==> config.mk <==
export PLATFORM = ihp-sg13g2
export DESIGN_NAME = counter_4bit_monitor
export DESIGN_NICKNAME = d
export VERILOG_FILES = /design/src/rtl/counter_4bit_monitor.sv
export SDC_FILE = /design/constraint.sdc
export NUM_CORES = 1
export LEC_CHECK = 0
export ABC_AREA = 1
export BUFFER_PORTS_ARGS = -buffer_cell sg13g2_buf_1
export CORE_AREA = 20 20 108 111
export CTS_BUF_LIST = sg13g2_buf_2 sg13g2_buf_4 sg13g2_buf_8
export DETAILED_ROUTE_END_ITERATION = 10
export DIE_AREA = 0 0 128 131
export GPL_ROUTABILITY_DRIVEN = 0
export PLACE_DENSITY = 0.55
export SKIP_CTS_REPAIR_TIMING = 1
export SLEW_MARGIN = 20
export SYNTH_ARGS = -nofsm -noshare
export SYNTH_HDL_FRONTEND = slang
export SYNTH_SLANG_ARGS = --single-unit
==> constraint.sdc <==
create_clock -name CLK -period 2.55 [get_ports CLK]
set_input_delay 0.51 -clock CLK [delete_from_list [all_inputs] [get_ports CLK]]
set_output_delay 0.51 -clock CLK [all_outputs]
set_load 0.03 [all_outputs]
==> src/rtl/counter_4bit_monitor.sv <==
// Passive monitor for an up/down counter bus: locks onto the count direction,
// flags illegal steps, legal wraps and reversals, and keeps saturating tallies.
module counter_4bit_monitor #(
  parameter int WIDTH      = 4,
  parameter int CNT_W      = 8,
  parameter int ALLOW_HOLD = 0
) (
  input  logic             CLK,
  input  logic             reset,
  input  logic             en,
  input  logic             clr,
  input  logic [WIDTH-1:0] cnt_in,
  output logic             locked,
  output logic             dir,
  output logic             step_err,
  output logic             wrap,
  output logic             rev,
  output logic [CNT_W-1:0] wrap_count,
  output logic [CNT_W-1:0] err_count
);

  typedef enum logic [1:0] {UNLOCKED, ACQUIRE, TRACK_UP, TRACK_DOWN} state_e;

  localparam logic [WIDTH-1:0] VMAX = '1;
  localparam logic [CNT_W-1:0] CMAX = '1;

  state_e           state_q, state_d;
  logic [WIDTH-1:0] prev_q, prev_d;
  logic             dir_q, dir_d;
  logic             locked_q, locked_d;
  logic             step_err_q, step_err_d;
  logic             wrap_q, wrap_d;
  logic             rev_q, rev_d;
  logic [CNT_W-1:0] wrap_count_q, wrap_count_d;
  logic [CNT_W-1:0] err_count_q, err_count_d;

  logic [WIDTH-1:0] p_inc, p_dec;
  logic             is_up, is_dn, is_hold;
  logic             err_hit, wrap_hit;

  always_comb begin
    p_inc        = prev_q + 1'b1;
    p_dec        = prev_q - 1'b1;
    is_up        = (cnt_in == p_inc);
    is_dn        = (cnt_in == p_dec);
    is_hold      = (cnt_in == prev_q);
    err_hit      = 1'b0;
    wrap_hit     = 1'b0;
    state_d      = state_q;
    prev_d       = prev_q;
    dir_d        = dir_q;
    rev_d        = 1'b0;
    wrap_count_d = wrap_count_q;
    err_count_d  = err_count_q;

    if (clr) begin
      state_d      = UNLOCKED;
      wrap_count_d = '0;
      err_count_d  = '0;
    end else if (en) begin
      prev_d = cnt_in;
      unique case (state_q)
        UNLOCKED: state_d = ACQUIRE;
        ACQUIRE: begin
          if (is_up) begin
            state_d = TRACK_UP;
            dir_d   = 1'b1;
          end else if (is_dn) begin
            state_d = TRACK_DOWN;
            dir_d   = 1'b0;
          end else if (!is_hold) begin
            err_hit = 1'b1;
          end
        end
        TRACK_UP: begin
          // The +1 path is tested first, so a max->0 step here is a wrap while
          // a 0->max step falls to the reversal branch and never wraps.
          if (is_up) begin
            wrap_hit = (prev_q == VMAX);
          end else if (is_dn) begin
            state_d = TRACK_DOWN;
            dir_d   = 1'b0;
            rev_d   = 1'b1;
          end else if (is_hold) begin
            err_hit = (ALLOW_HOLD == 0);
          end else begin
            err_hit = 1'b1;
            state_d = ACQUIRE;
          end
        end
        TRACK_DOWN: begin
          if (is_dn) begin
            wrap_hit = (prev_q == '0);
          end else if (is_up) begin
            state_d = TRACK_UP;
            dir_d   = 1'b1;
            rev_d   = 1'b1;
          end else if (is_hold) begin
            err_hit = (ALLOW_HOLD == 0);
          end else begin
            err_hit = 1'b1;
            state_d = ACQUIRE;
          end
        end
        default: state_d = UNLOCKED;
      endcase
      if (err_hit && err_count_q != CMAX)   err_count_d  = err_count_q + 1'b1;
      if (wrap_hit && wrap_count_q != CMAX) wrap_count_d = wrap_count_q + 1'b1;
    end

    step_err_d = err_hit;
    wrap_d     = wrap_hit;
    locked_d   = (state_d == TRACK_UP) || (state_d == TRACK_DOWN);
  end

  always_ff @(posedge CLK or negedge reset) begin
    if (!reset) begin
      state_q      <= UNLOCKED;
      prev_q       <= '0;
      dir_q        <= 1'b0;
      locked_q     <= 1'b0;
      step_err_q   <= 1'b0;
      wrap_q       <= 1'b0;
      rev_q        <= 1'b0;
      wrap_count_q <= '0;
      err_count_q  <= '0;
    end else begin
      state_q      <= state_d;
      prev_q       <= prev_d;
      dir_q        <= dir_d;
      locked_q     <= locked_d;
      step_err_q   <= step_err_d;
      wrap_q       <= wrap_d;
      rev_q        <= rev_d;
      wrap_count_q <= wrap_count_d;
      err_count_q  <= err_count_d;
    end
  end

  assign locked     = locked_q;
  assign dir        = dir_q;
  assign step_err   = step_err_q;
  assign wrap       = wrap_q;
  assign rev        = rev_q;
  assign wrap_count = wrap_count_q;
  assign err_count  = err_count_q;

endmodule

* Word level (Yosys, flattened, before mapping)
Index checks and enable logic that the tools add are counted.
** Word-level totals
- Output and inout port bits :: 21
- Bits in registers :: 27
- RAM bits :: 0
- Logic and storage cells :: 89
- Memories kept :: 0
- Bits of input ports :: 8
- ROM bits :: 0
- Latch bits :: 0
** Operators by class
- $lt $le $gt $ge :: 0
- Bitwise operators :: 1
- Multiply operators :: 0
- Add/subtract/negate cells :: 4
- Reductions and logical operators :: 13
- Equal/unequal tests :: 14
- Divide/modulo/power cells :: 0
- Shift-type cells :: 0
- Mux-type cells :: 48
** Operators by type and width (count)
- 8-bit 2-to-1 mux :: 6
- 1-bit 2-to-1 mux :: 28
- 2-bit 2-to-1 mux :: 9
- 8-bit by 1-bit adder with 8-bit output, second input constant :: 2
- 8-bit inequality test, second input constant :: 2
- 4-bit == test :: 3
- 2-bit == test, second input constant :: 4
- 2-bit one-hot mux with 4 select lines :: 1
- 2-bit inequality test, second input constant :: 3
- 1-bit one-hot mux with 3 select lines :: 2
- 2-bit AND reduction :: 3
- 6-bit AND reduction :: 1
- 2-bit nonzero test :: 3
- 4-bit by 1-bit adder with 4-bit output, second input constant :: 1
- 4-bit == test, second input constant :: 1
- 4-bit zero test :: 1
- 1-bit one-hot mux with 2 select lines :: 2
- 4-bit by 1-bit subtractor with 4-bit output, second input constant :: 1
- 3-bit nonzero test :: 1
- 2-bit by 1-bit == test with 1-bit output, second input constant :: 1
- 1-bit logical AND :: 2
- 2-bit zero test :: 1
- 1-bit logical OR :: 1
- 1-bit NOT :: 1

* Depth between registers and ports, before layout
Gate-level depths: netlist of the first run.
- Word-level depth :: 11
- Gate-level depth with buffers :: 13
- Depth with buffers taken out :: 13

* Worst setup path before layout of the first run
No wires, ideal clock.
- Path kind :: input -> register
- Start :: input cnt_in[3]
- End :: register err_count_q[3], in the netlist err_count[3]
- Path buffers :: 0
- Stages :: 11
- Required time :: 2432 ps
- Arrival time :: 1291 ps
- Slack :: 1141 ps
- Setup time :: 118 ps
- Cell sequence :: xnor2_1 > nand2_1 > nand2_1 > nor2_2 > nand2_1 > nand2_2 > nor2_2 > nand2_2 > nand2_2 > nand2_1 > nand2_1
** On the way
- Longest elaborated chain between the ends :: 10
- Elaborated cells on any way between the ends :: 16
- Those cells by class :: 3 x eq/ne; 10 x mux; 3 x reduce/logical
** Ends and longest elaborated chain
- start: declaration :: RTL line 12 : input logic [WIDTH-1:0] cnt_in,
- 4-bit == test :: RTL line 46 : is_hold = (cnt_in == prev_q);
- 1-bit 2-to-1 mux :: RTL line 71 : end else if (!is_hold) begin
- 1-bit 2-to-1 mux :: RTL line 68 : end else if (is_dn) begin
- 1-bit 2-to-1 mux :: RTL line 65 : if (is_up) begin
- 1-bit one-hot mux with 3 select lines * :: RTL line 62 : unique case (state_q)
- 1-bit 2-to-1 mux * :: RTL line 60 : end else if (en) begin
- 1-bit 2-to-1 mux * :: RTL line 56 : if (clr) begin
- 1-bit logical AND * :: RTL line 107 : if (err_hit && err_count_q != CMAX) err_count_d = err_count_q + 1'b1;
- 2-bit nonzero test (no source line) *
- 2-bit AND reduction (no source line) *
- end signal: assignment :: RTL line 136 : err_count_q <= err_count_d;
- end: declaration :: RTL line 35 : logic [CNT_W-1:0] err_count_q, err_count_d;
Mark *: on every way between the ends. The rest lies on a longest branch, timed or not. The select of a mux whose other input is x is not followed.
A chain may end at the register's enable or synchronous reset.

* Worst setup path in the final report of the first run
- Start :: input cnt_in[3]
- End :: register err_count_q[2], in the netlist err_count[2]
Same word-level chain as after synthesis.

==> results of run 1 <==
-- state kept, by name (all words and copies together) (netlist names) --
| name | cells |
|---|---|
| dir | 1 |
| err_count | 8 |
| locked | 1 |
| prev_q | 4 |
| rev | 1 |
| state_q | 1 |
| step_err | 1 |
| wrap | 1 |
| wrap_count | 8 |
-- layout make-up --
type,count,area (µm²),share of cell area
multi-input combinational,157,1420,0.446
sequential,26,1270,0.399
timing repair buffer,39,283,0.0886
inverter,24,131,0.0409
clock buffer,5,72.6,0.0227
clock inverter,2,10.9,0.00341
-- worst register-to-register path, stage by stage, from the launching register on --
cell and delay (ns):
dfrbpq_1 0.22, xnor2_1 0.20, nand4_1 0.22, o21ai_1 0.18, nor2_2 0.08, nand2_2 0.06
buf_1 0.14, nand2_2 0.11, nand2_1 0.05, nand2_1 0.04
-- kinds of logic (layout without fill, tap and decap cells) --
family / Yosys count / after routing / synth area share
AOI/OAI and AO/OA: 14 / 14 / 0.0463
muxes: 1 / 1 / 0.00635
DFF: 26 / 26 / 0.445
and+or+nand+nor: 132 / 132 / 0.395
buffers and inverters: 27 / 70 / 0.0565
xor gates and xnor gates: 10 / 10 / 0.0508
-- power by group through the flow --
stage          Sequential [µW]  Clock, µW  Combinational, µW
6_report                   591        166                125
5_1_grt                    593        188                141
4_1_cts                    591        174                126
3_5_place_dp               599          0                126
3_3_place_gp               599          0                126
2_1_floorplan              610          0               79.3
-- metrics by stage --
stage          setup slack [ns]  std cells  hold WS (ns)  area [µm²]   util
2_1_floorplan              1.14        210         0.321        2860      -
3_3_place_gp              0.731        246         0.308        3110  0.407
3_5_place_dp              0.715        246         0.303        3110  0.407
4_1_cts                   0.936        253         0.319        3200  0.418
5_1_grt                   0.798        253         0.324        3200  0.418
6_report                  0.948        253         0.309        3200  0.418
-- layout by cell type, fill, tap and decap left out, types with 4 or more instances in the layout --
cell,count
buf_1,39
nand3_1,19
nor2_2,7
nor2b_2,4
nand2_1,46
xnor2_1,8
nor2_1,24
dfrbpq_1,26
o21ai_1,7
a21oi_1,5
nor3_1,13
nand2_2,13
buf_4,5
inv_1,26
-- how the worst min path moves through the flow --
stage / from / to / slack, ns / depth (start not counted)
5_1_grt: err_count[7]$_DFFE_PN0P_ / err_count[7]$_DFFE_PN0P_ / 0.32 / 2
4_1_cts: err_count[7]$_DFFE_PN0P_ / err_count[7]$_DFFE_PN0P_ / 0.32 / 2
3_5_place_dp: err_count[7]$_DFFE_PN0P_ / err_count[7]$_DFFE_PN0P_ / 0.30 / 2
6_report: err_count[7]$_DFFE_PN0P_ / err_count[7]$_DFFE_PN0P_ / 0.31 / 2
3_3_place_gp: dir$_DFFE_PN0P_ / dir$_DFFE_PN0P_ / 0.31 / 1
2_1_floorplan: state_q[0]$_DFF_PN0_ / rev$_DFF_PN0_ / 0.32 / 2
-- per-layer routing --
layer	routed length, µm	vias to the layer above
Metal5	0	-
Metal4	54	0
Metal3	2330	10
Metal2	2580	620
Metal1	-	777
==> results.py, run 1 <==
metrics = {
    "die": {
        "num_io_pins": 29,
        "taps": 0,
        "die_height_um": 131,
        "rows": 23,
        "die_x_um": 128,
        "fp.dieArea_um2": 16800,
        "design.core.area_um2": 7640,
        "start_util": 0.374,
    },
    "worst_setup_path": {
        "reg2reg_depth": 9,
        "critPathCapture": "err_count[2]$_DFFE_PN0P_",
        "cp_data_required_time_ns": 2.63,
        "critPathLaunchType": "input pin",
        "crit_start": "cnt_in[3]",
        "cp_slowest_cell": "nand4_1",
        "critical_path.max_stage_delay_ns": 0.22,
        "crit_buf_inv": 2,
        "reg2reg_from": "prev_q[3]$_DFFE_PN0P_",
        "path_class": "input pin to flop",
        "r2r_end": "err_count[2]$_DFFE_PN0P_",
        "endpoint_kind": "flop",
        "cp.depth": 10,
        "critPathMaxFanout": 6,
        "path_delay_family": "simple AND/OR/NAND/NOR gates",
        "cp.arrival_ns": 1.68,
        "ff2ff_setup_slack_ns": 1.12,
        "path_cells": "buf_1 > xnor2_1 > nand4_1 > o21ai_1 > nor2_2 > nand2_2 > buf_1 > nand2_2 > nand2_1 > nand2_1",
    },
    "yosys": {
        "ys_seq_elements": 26,
        "yosys-top-cells-count": "nand2_1, dfrbpq_1, inv_1, nor2_1, nand3_1",
        "netlist_instances": 210,
        "synth_nets": 218,
        "synth_largest_area_cell": "dfrbpq_1",
        "seq_area_frac_synth": 0.445,
        "synth_area_um2": 2860,
        "post-synth-top-count-cell": "nand2_1",
        "synth-main-ff-cell": "dfrbpq_1",
        "synth_area_per_cell_um2": 13.6,
        "synth_top_area_frac": 0.445,
        "synth_cell_types": 22,
        "yosys_warnings": 1,
        "yosys-top-cells-area": "dfrbpq_1, nand2_1, nor2_1, nand3_1, nand2_2",
    },
    "job": {
        "maxCapViolations": 0,
    },
    "global_routing": {
        "overflow": 0,
        "grt_most_used_layer": "Metal2",
        "grtUsagemetal4": 0,
        "grt_pass1_vias": 1387,
        "grt_usage": 0.0424,
        "metal2_usage": 0.0996,
        "grt_max_degree": 9,
        "antenna_found_initial": 0,
        "grt_pass1_wl_um": 8040,
        "grt.metal3_usage": 0.0726,
    },
    "sta": {
        "worstMarginPinSlew_ns": 0.245,
        "slew_headroom": 0.902,
        "rsz0062_at_grt": "false",
        "setup_tns_ns": 0,
        "fmaxAchievable_mhz": 624,
        "drv_fanout": 0,
        "fin_skew_ns": 0.00436,
        "hold_viol": 0,
        "finalMaxSlewViolations": 0,
        "fin_crit_sh": 0.628,
        "setup_viol": 0,
        "period_minus_slack_ns": 1.60,
    },
    "layout": {
        "nNetsFinal": 261,
        "antenna_cells": 0,
        "area_growth_pct": 11.7,
        "drive_above_1_share": 0.115,
        "fillers": 490,
    },
    "detailed_routing": {
        "initialDrtViolationCount": 55,
        "drt-total-wl_um": 4970,
        "via_per_inst": 5.56,
        "first_pass_iters": 4,
        "drtAntennaViolNets": 0,
        "route.vias.total": 1407,
        "drcViolationCount": 0,
        "wl_per_cell_um": 19.6,
    },
    "clock_tree": {
        "cts_tree": "done",
        "cts_root_buf": "buf_4",
        "numClockSinks": 26,
        "numCtsBuffers": 5,
        "insertion_delay_ns": 0.20,
        "ctsLongestPathBuffers": 2,
        "h-tree-depth": 2,
        "clk_pin_slew_ns": 0.05,
    },
    "outcome": {
        "status": "complete, no violations",
    },
    "power": {
        "p_leak_uw": 0.286,
        "power_frac_comb": 0.141,
        "p_seq_frac": 0.670,
        "power_frac_clock": 0.189,
        "power_switching_uw": 185,
        "power.density_nw_per_um2": 276,
        "worst_ir_drop_vdd_mv": 2.94,
        "sw_frac_of_total": 0.210,
        "fin_total_pwr_uw": 883,
        "internal_power_uw": 697,
    },
    "placement": {
        "dp_hpwl_um": 4010,
        "io_buffers": 28,
    },
    "min_path": {
        "hold_path.class": "flop to flop",
    },
}
No activity file was read; power rests on OpenSTA's default activity.
==> run 2, diff against run 1 <==
Settings changed: PLACE_DENSITY 0.55 to 0.57.
Clock period 2.55 ns to 1.4 ns, I/O delays scaled along.
==> run 2 against run 1 <==
  * Sequential cell count stayed put
  * First-iteration DRC count is 25% higher
  * Critical path depth is 2 higher
  * Sequential share of layout area is 1.5 points lower
  * Cell count is 5.9% higher
  * Clock skew is 0.0039 ns higher
  * Clock-buffer cell count stayed put
  * Largest cell class unchanged
  * Largest power group unchanged
==> results.py, run 2 (synthesis gave the netlist of run 1 again) <==
metrics = {
    "detailed_routing": {
        "route.vias.total": 1417,
        "first_pass_iters": 4,
        "metal4_length_um": 37,
        "via_per_inst": 5.29,
        "metal2_length_um": 2710,
        "drt-total-wl_um": 5060,
        "initialDrtViolationCount": 69,
        "drcViolationCount": 0,
        "wl_per_cell_um": 18.9,
        "routed.top_layer": "Metal4",
        "wl_metal3_um": 2310,
        "drtAntennaViolNets": 0,
    },
    "min_path": {
        "min_to": "prev_q[0]$_DFFE_PN0P_",
        "hold_path.class": "input pin to flop",
        "worstHoldPathCells": 3,
        "min_from": "cnt_in[0]",
    },
    "clock_tree": {
        "cts_tree": "done",
        "h-tree-depth": 2,
        "ctsLongestPathBuffers": 2,
        "numCtsBuffers": 5,
        "insertion_delay_ns": 0.20,
        "cts_root_buf": "buf_4",
        "numClockSinks": 26,
        "clk_pin_slew_ns": 0.06,
    },
    "placement": {
        "io_buffers": 28,
        "dp_slack_ns": -0.0242,
        "dp_cells": 258,
        "dp_hpwl_um": 4090,
        "place_area_um2": 3220,
    },
    "sta": {
        "setup_tns_ns": 0,
        "hold_viol": 0,
        "fin_skew_ns": 0.00823,
        "setup_viol": 0,
        "period_minus_slack_ns": 1.26,
        "worstMarginPinSlew_ns": 0.223,
        "fmaxAchievable_mhz": 796,
        "slew_headroom": 0.911,
        "finalMaxSlewViolations": 0,
        "fin_crit_sh": 0.897,
        "drv_fanout": 0,
        "setup_ws_ns": 0.144,
        "rsz0062_at_grt": "false",
    },
    "power": {
        "sw_frac_of_total": 0.211,
        "power_frac_clock": 0.187,
        "p_leak_uw": 0.275,
        "power_frac_comb": 0.151,
        "power.density_nw_per_um2": 489,
        "internal_power_uw": 1290,
        "worst_ir_drop_vdd_mv": 4.50,
        "p_seq_frac": 0.662,
        "power_switching_uw": 344,
    },
    "worst_setup_path": {
        "endpoint_kind": "flop",
        "path_class": "flop to flop",
        "critPathMaxFanout": 6,
        "r2r_end": "err_count[0]$_DFFE_PN0P_",
        "cp.arrival_ns": 1.33,
        "critPathLaunchType": "flop",
        "cp_data_required_time_ns": 1.48,
        "reg2reg_from": "prev_q[2]$_DFFE_PN0P_",
        "ff2ff_setup_slack_ns": 0.14,
        "reg2reg_depth": 12,
    },
    "job": {
        "maxCapViolations": 0,
    },
    "layout": {
        "fin_area_um2": 3330,
        "final_common_cell": "buf_1",
        "final_cell_mix": "buf_1, nand2_1, inv_1",
        "fillers": 505,
        "antenna_cells": 0,
        "post-route-util": 0.436,
        "nNetsFinal": 276,
        "area_growth_pct": 16.6,
        "finalNonFillerCells": 268,
        "drive_above_1_share": 0.134,
    },
    "global_routing": {
        "grt_max_degree": 9,
        "antenna_found_initial": 0,
        "grt_usage": 0.0441,
        "grt_pass1_wl_um": 8520,
        "overflow": 0,
        "grt_pass1_vias": 1491,
    },
    "die": {
        "die_height_um": 131,
        "fp.dieArea_um2": 16800,
        "num_io_pins": 29,
        "design.core.area_um2": 7640,
        "die_x_um": 128,
        "taps": 0,
        "rows": 23,
        "start_util": 0.374,
    },
    "outcome": {
        "status": "complete, no violations",
    },
}
## run 2: cell count changes in the layout (fill, tap and decap cells not counted)
cell      previous run  this run
buf_1               39        50
nand2_1             46        45
buf_8                0         1
dfrbpq_1            26        24
dfrbpq_2             0         2
nand2_2             13        14
buf_2                0         3
## run 2: routing by layer
layer | vias up | track usage
Metal4 | 0 | 0
Metal1 | 807 | -
Metal5 | - | 0
Metal2 | 602 | 0.107
Metal3 | 8 | 0.0730
## run 2: worst max path at each step
stage | depth (start not counted) | endpoint | startpoint
after floorplan | 13 | wrap_count[4]$_DFFE_PN0P_ | wrap_count[0]$_DFFE_PN0P_
after global placement | 10 | err_count[6]$_DFFE_PN0P_ | cnt_in[3]
after detailed placement | 10 | err_count[6]$_DFFE_PN0P_ | cnt_in[3]
after CTS | 9 | err_count[6]$_DFFE_PN0P_ | prev_q[3]$_DFFE_PN0P_
after global routing | 12 | err_count[0]$_DFFE_PN0P_ | prev_q[2]$_DFFE_PN0P_
final | 12 | err_count[0]$_DFFE_PN0P_ | prev_q[2]$_DFFE_PN0P_
## run 2: cell type report
cell class | instances | area, µm² | share of cell area
multi-input combinational | 157 | 1430 | 0.428
sequential | 26 | 1280 | 0.383
timing repair buffer | 54 | 414 | 0.124
inverter | 24 | 131 | 0.0392
clock buffer | 5 | 72.6 | 0.0218
clock inverter | 2 | 10.9 | 0.00327
## run 2: worst max-delay path, stage by stage (launching register included)
cell and delay, ns:
dfrbpq_1 0.25, inv_1 0.09, nand2_1 0.10, xor2_1 0.13, nor2_1 0.05, nand2_2 0.04
nand2_2 0.07, nor2_2 0.08, nand2_2 0.10, buf_8 0.10, nand2_1 0.03, nand2_1 0.04
nor2_1 0.05
## run 2: through the flow
stage	hold WS [ns]	power (µW)
floorplan	0.321	1250
global placement	0.301	1340
detailed placement	0.300	1340
CTS	0.247	1640
global route	0.253	1700
finish	0.254	1630
## run 2: power by group through the flow
stage                     registers (µW)  logic (µW)  clock network [µW]
after floorplan                     1110         144                   0
after global placement              1090         244                   0
after detailed placement            1090         245                   0
after CTS                           1080         245                 314
after global routing                1080         274                 342
final                               1080         246                 305
==> run 3, diff against run 2 <==
Settings changed: ABC_AREA 1 to 0, CORE_AREA 20 20 108 111 to 20 20 113 116, DIE_AREA 0 0 128 131 to 0 0 133 136, PLACE_DENSITY 0.57 to 0.56.
==> run 3 against run 2 <==
  * Combinational power grew 20%
  * Via count grew 5.0%
  * Global-route usage grew 0.30 points
  * Clock skew shrank 0.0049 ns
  * Critical path depth shrank 5
==> results.py, run 3 <==
metrics = {
    "placement": {
        "dp_slack_ns": -0.149,
        "io_buffers": 28,
        "dp_hpwl_um": 4670,
    },
    "worst_setup_path": {
        "critPathLaunchType": "flop",
        "critPathMaxFanout": 8,
        "cp.arrival_ns": 1.44,
        "reg2reg_depth": 7,
        "endpoint_kind": "flop",
        "cp_data_required_time_ns": 1.48,
        "path_class": "flop to flop",
    },
    "yosys": {
        "yosys-top-cells-area": "dfrbpq_1, mux2_1, nor2b_1, buf_8, a21oi_2",
        "ys_seq_elements": 26,
        "synth_area_um2": 3170,
        "yosys_warnings": 1,
        "synth_cell_types": 34,
        "synth_area_per_cell_um2": 16.3,
        "synth_largest_area_cell": "dfrbpq_1",
        "synth-main-ff-cell": "dfrbpq_1",
        "seq_area_frac_synth": 0.401,
        "synth_nets": 203,
        "yosys-top-cells-count": "dfrbpq_1, nor2b_1, mux2_1, nor2_1, nand2_1",
        "synth_top_area_frac": 0.401,
        "netlist_instances": 195,
        "post-synth-top-count-cell": "dfrbpq_1",
    },
    "sta": {
        "setup_viol": 0,
        "worstMarginPinSlew_ns": 0.284,
        "setup_ws_ns": 0.0403,
        "fmaxAchievable_mhz": 735,
        "fin_crit_sh": 0.971,
        "fin_skew_ns": 0.00336,
        "rsz0062_at_grt": "true",
        "slew_headroom": 0.887,
        "period_minus_slack_ns": 1.36,
        "finalMaxSlewViolations": 0,
        "whs_ns": 0.330,
        "hold_viol": 0,
        "drv_fanout": 0,
        "setup_tns_ns": 0,
    },
    "global_routing": {
        "overflow": 0,
        "grt_max_degree": 9,
        "antenna_found_initial": 0,
        "grt_usage": 0.0471,
        "grt_pass1_wl_um": 9570,
        "grt_pass1_vias": 1524,
    },
    "clock_tree": {
        "insertion_delay_ns": 0.20,
        "ctsLongestPathBuffers": 2,
        "numCtsBuffers": 5,
        "cts_root_buf": "buf_4",
        "cts_tree": "done",
        "numClockSinks": 26,
        "h-tree-depth": 2,
        "clk_pin_slew_ns": 0.05,
    },
    "die": {
        "die_x_um": 133,
        "start_util": 0.378,
        "rows": 24,
        "taps": 0,
        "num_io_pins": 29,
        "fp.dieArea_um2": 18100,
        "die_height_um": 136,
        "design.core.area_um2": 8400,
    },
    "layout": {
        "drive_above_1_share": 0.157,
        "antenna_cells": 0,
        "final_common_cell": "buf_1",
        "final_cell_mix": "buf_1, dfrbpq_1, mux2_1",
        "nNetsFinal": 269,
        "area_growth_pct": 17.6,
    },
    "power": {
        "p_leak_uw": 0.305,
        "power.density_nw_per_um2": 448,
        "fin_total_pwr_uw": 1670,
        "worst_ir_drop_vdd_mv": 3.51,
    },
    "detailed_routing": {
        "initialDrtViolationCount": 90,
        "metal2_length_um": 3260,
        "via_per_inst": 5.70,
        "drt-total-wl_um": 5970,
        "drtAntennaViolNets": 0,
        "metal4_length_um": 71,
        "wl_metal3_um": 2640,
        "wl_per_cell_um": 22.9,
        "drcViolationCount": 0,
        "first_pass_iters": 4,
        "route.vias.total": 1488,
    },
    "outcome": {
        "status": "complete, no violations",
    },
    "min_path": {
        "hold_path.class": "input pin to flop",
        "worstHoldPathCells": 2,
    },
    "job": {
        "maxCapViolations": 0,
    },
}
## run 3: power by group
group | internal (µW) | switching [µW]
Clock | 137 | 167
Combinational | 131 | 164
Sequential | 1050 | 24.5
## run 3: layer usage
metal	track usage	vias to the layer above	part of all wire
Metal1	-	833	-
Metal2	0.121	636	0.55
Metal3	0.0738	19	0.44
Metal4	0	0	0.012
Metal5	0	-	0
## run 3: per-stage QoR
step                utilization  cells  area [µm²]
floorplan                     -    195        3170
global placement          0.419    249        3520
detailed placement        0.419    249        3520
CTS                       0.429    256        3600
global route              0.444    261        3730
finish                    0.444    261        3730
## run 3: final cells by class
type | count | area, µm²
clock buffer | 5 | 72.6
clock inverter | 2 | 10.9
fill | 530 | 4670
inverter | 7 | 38.1
multi-input combinational | 151 | 1750
sequential | 26 | 1280
timing repair buffer | 70 | 584
## run 3: final timing paths
kind	startpoint	slack (ns)	end
hold reg to reg	err_count[7]$_DFFE_PN0P_	0.34	err_count[7]$_DFFE_PN0P_
hold / removal	clr	0.33	wrap_count[7]$_DFFE_PN0P_
max in group asynchronous	reset	0.73	wrap_count[6]$_DFFE_PN0P_
setup / recovery	prev_q[2]$_DFFE_PN0P_	0.04	wrap_count[6]$_DFFE_PN0P_
setup reg to reg	prev_q[2]$_DFFE_PN0P_	0.04	wrap_count[6]$_DFFE_PN0P_
min in group asynchronous	reset	0.35	wrap_count[0]$_DFFE_PN0P_
## run 3: logic make-up after synthesis
family | count (synthesis) | synth area share
multiplexers | 20 | 0.115
XOR/XNOR | 7 | 0.0320
AND/OR/NAND/NOR | 93 | 0.278
flip-flops | 26 | 0.401
AO/OA/AOI/OAI | 31 | 0.108
buffers and inverters | 18 | 0.0658
## run 3: critical path, cell delays in order, from the launching register on
cell and delay (ns):
dfrbpq_2 0.20, xnor2_1 0.15, nor2b_2 0.15, a221oi_1 0.14, or4_1 0.25, buf_8 0.12
a21oi_2 0.07, mux2_1 0.17
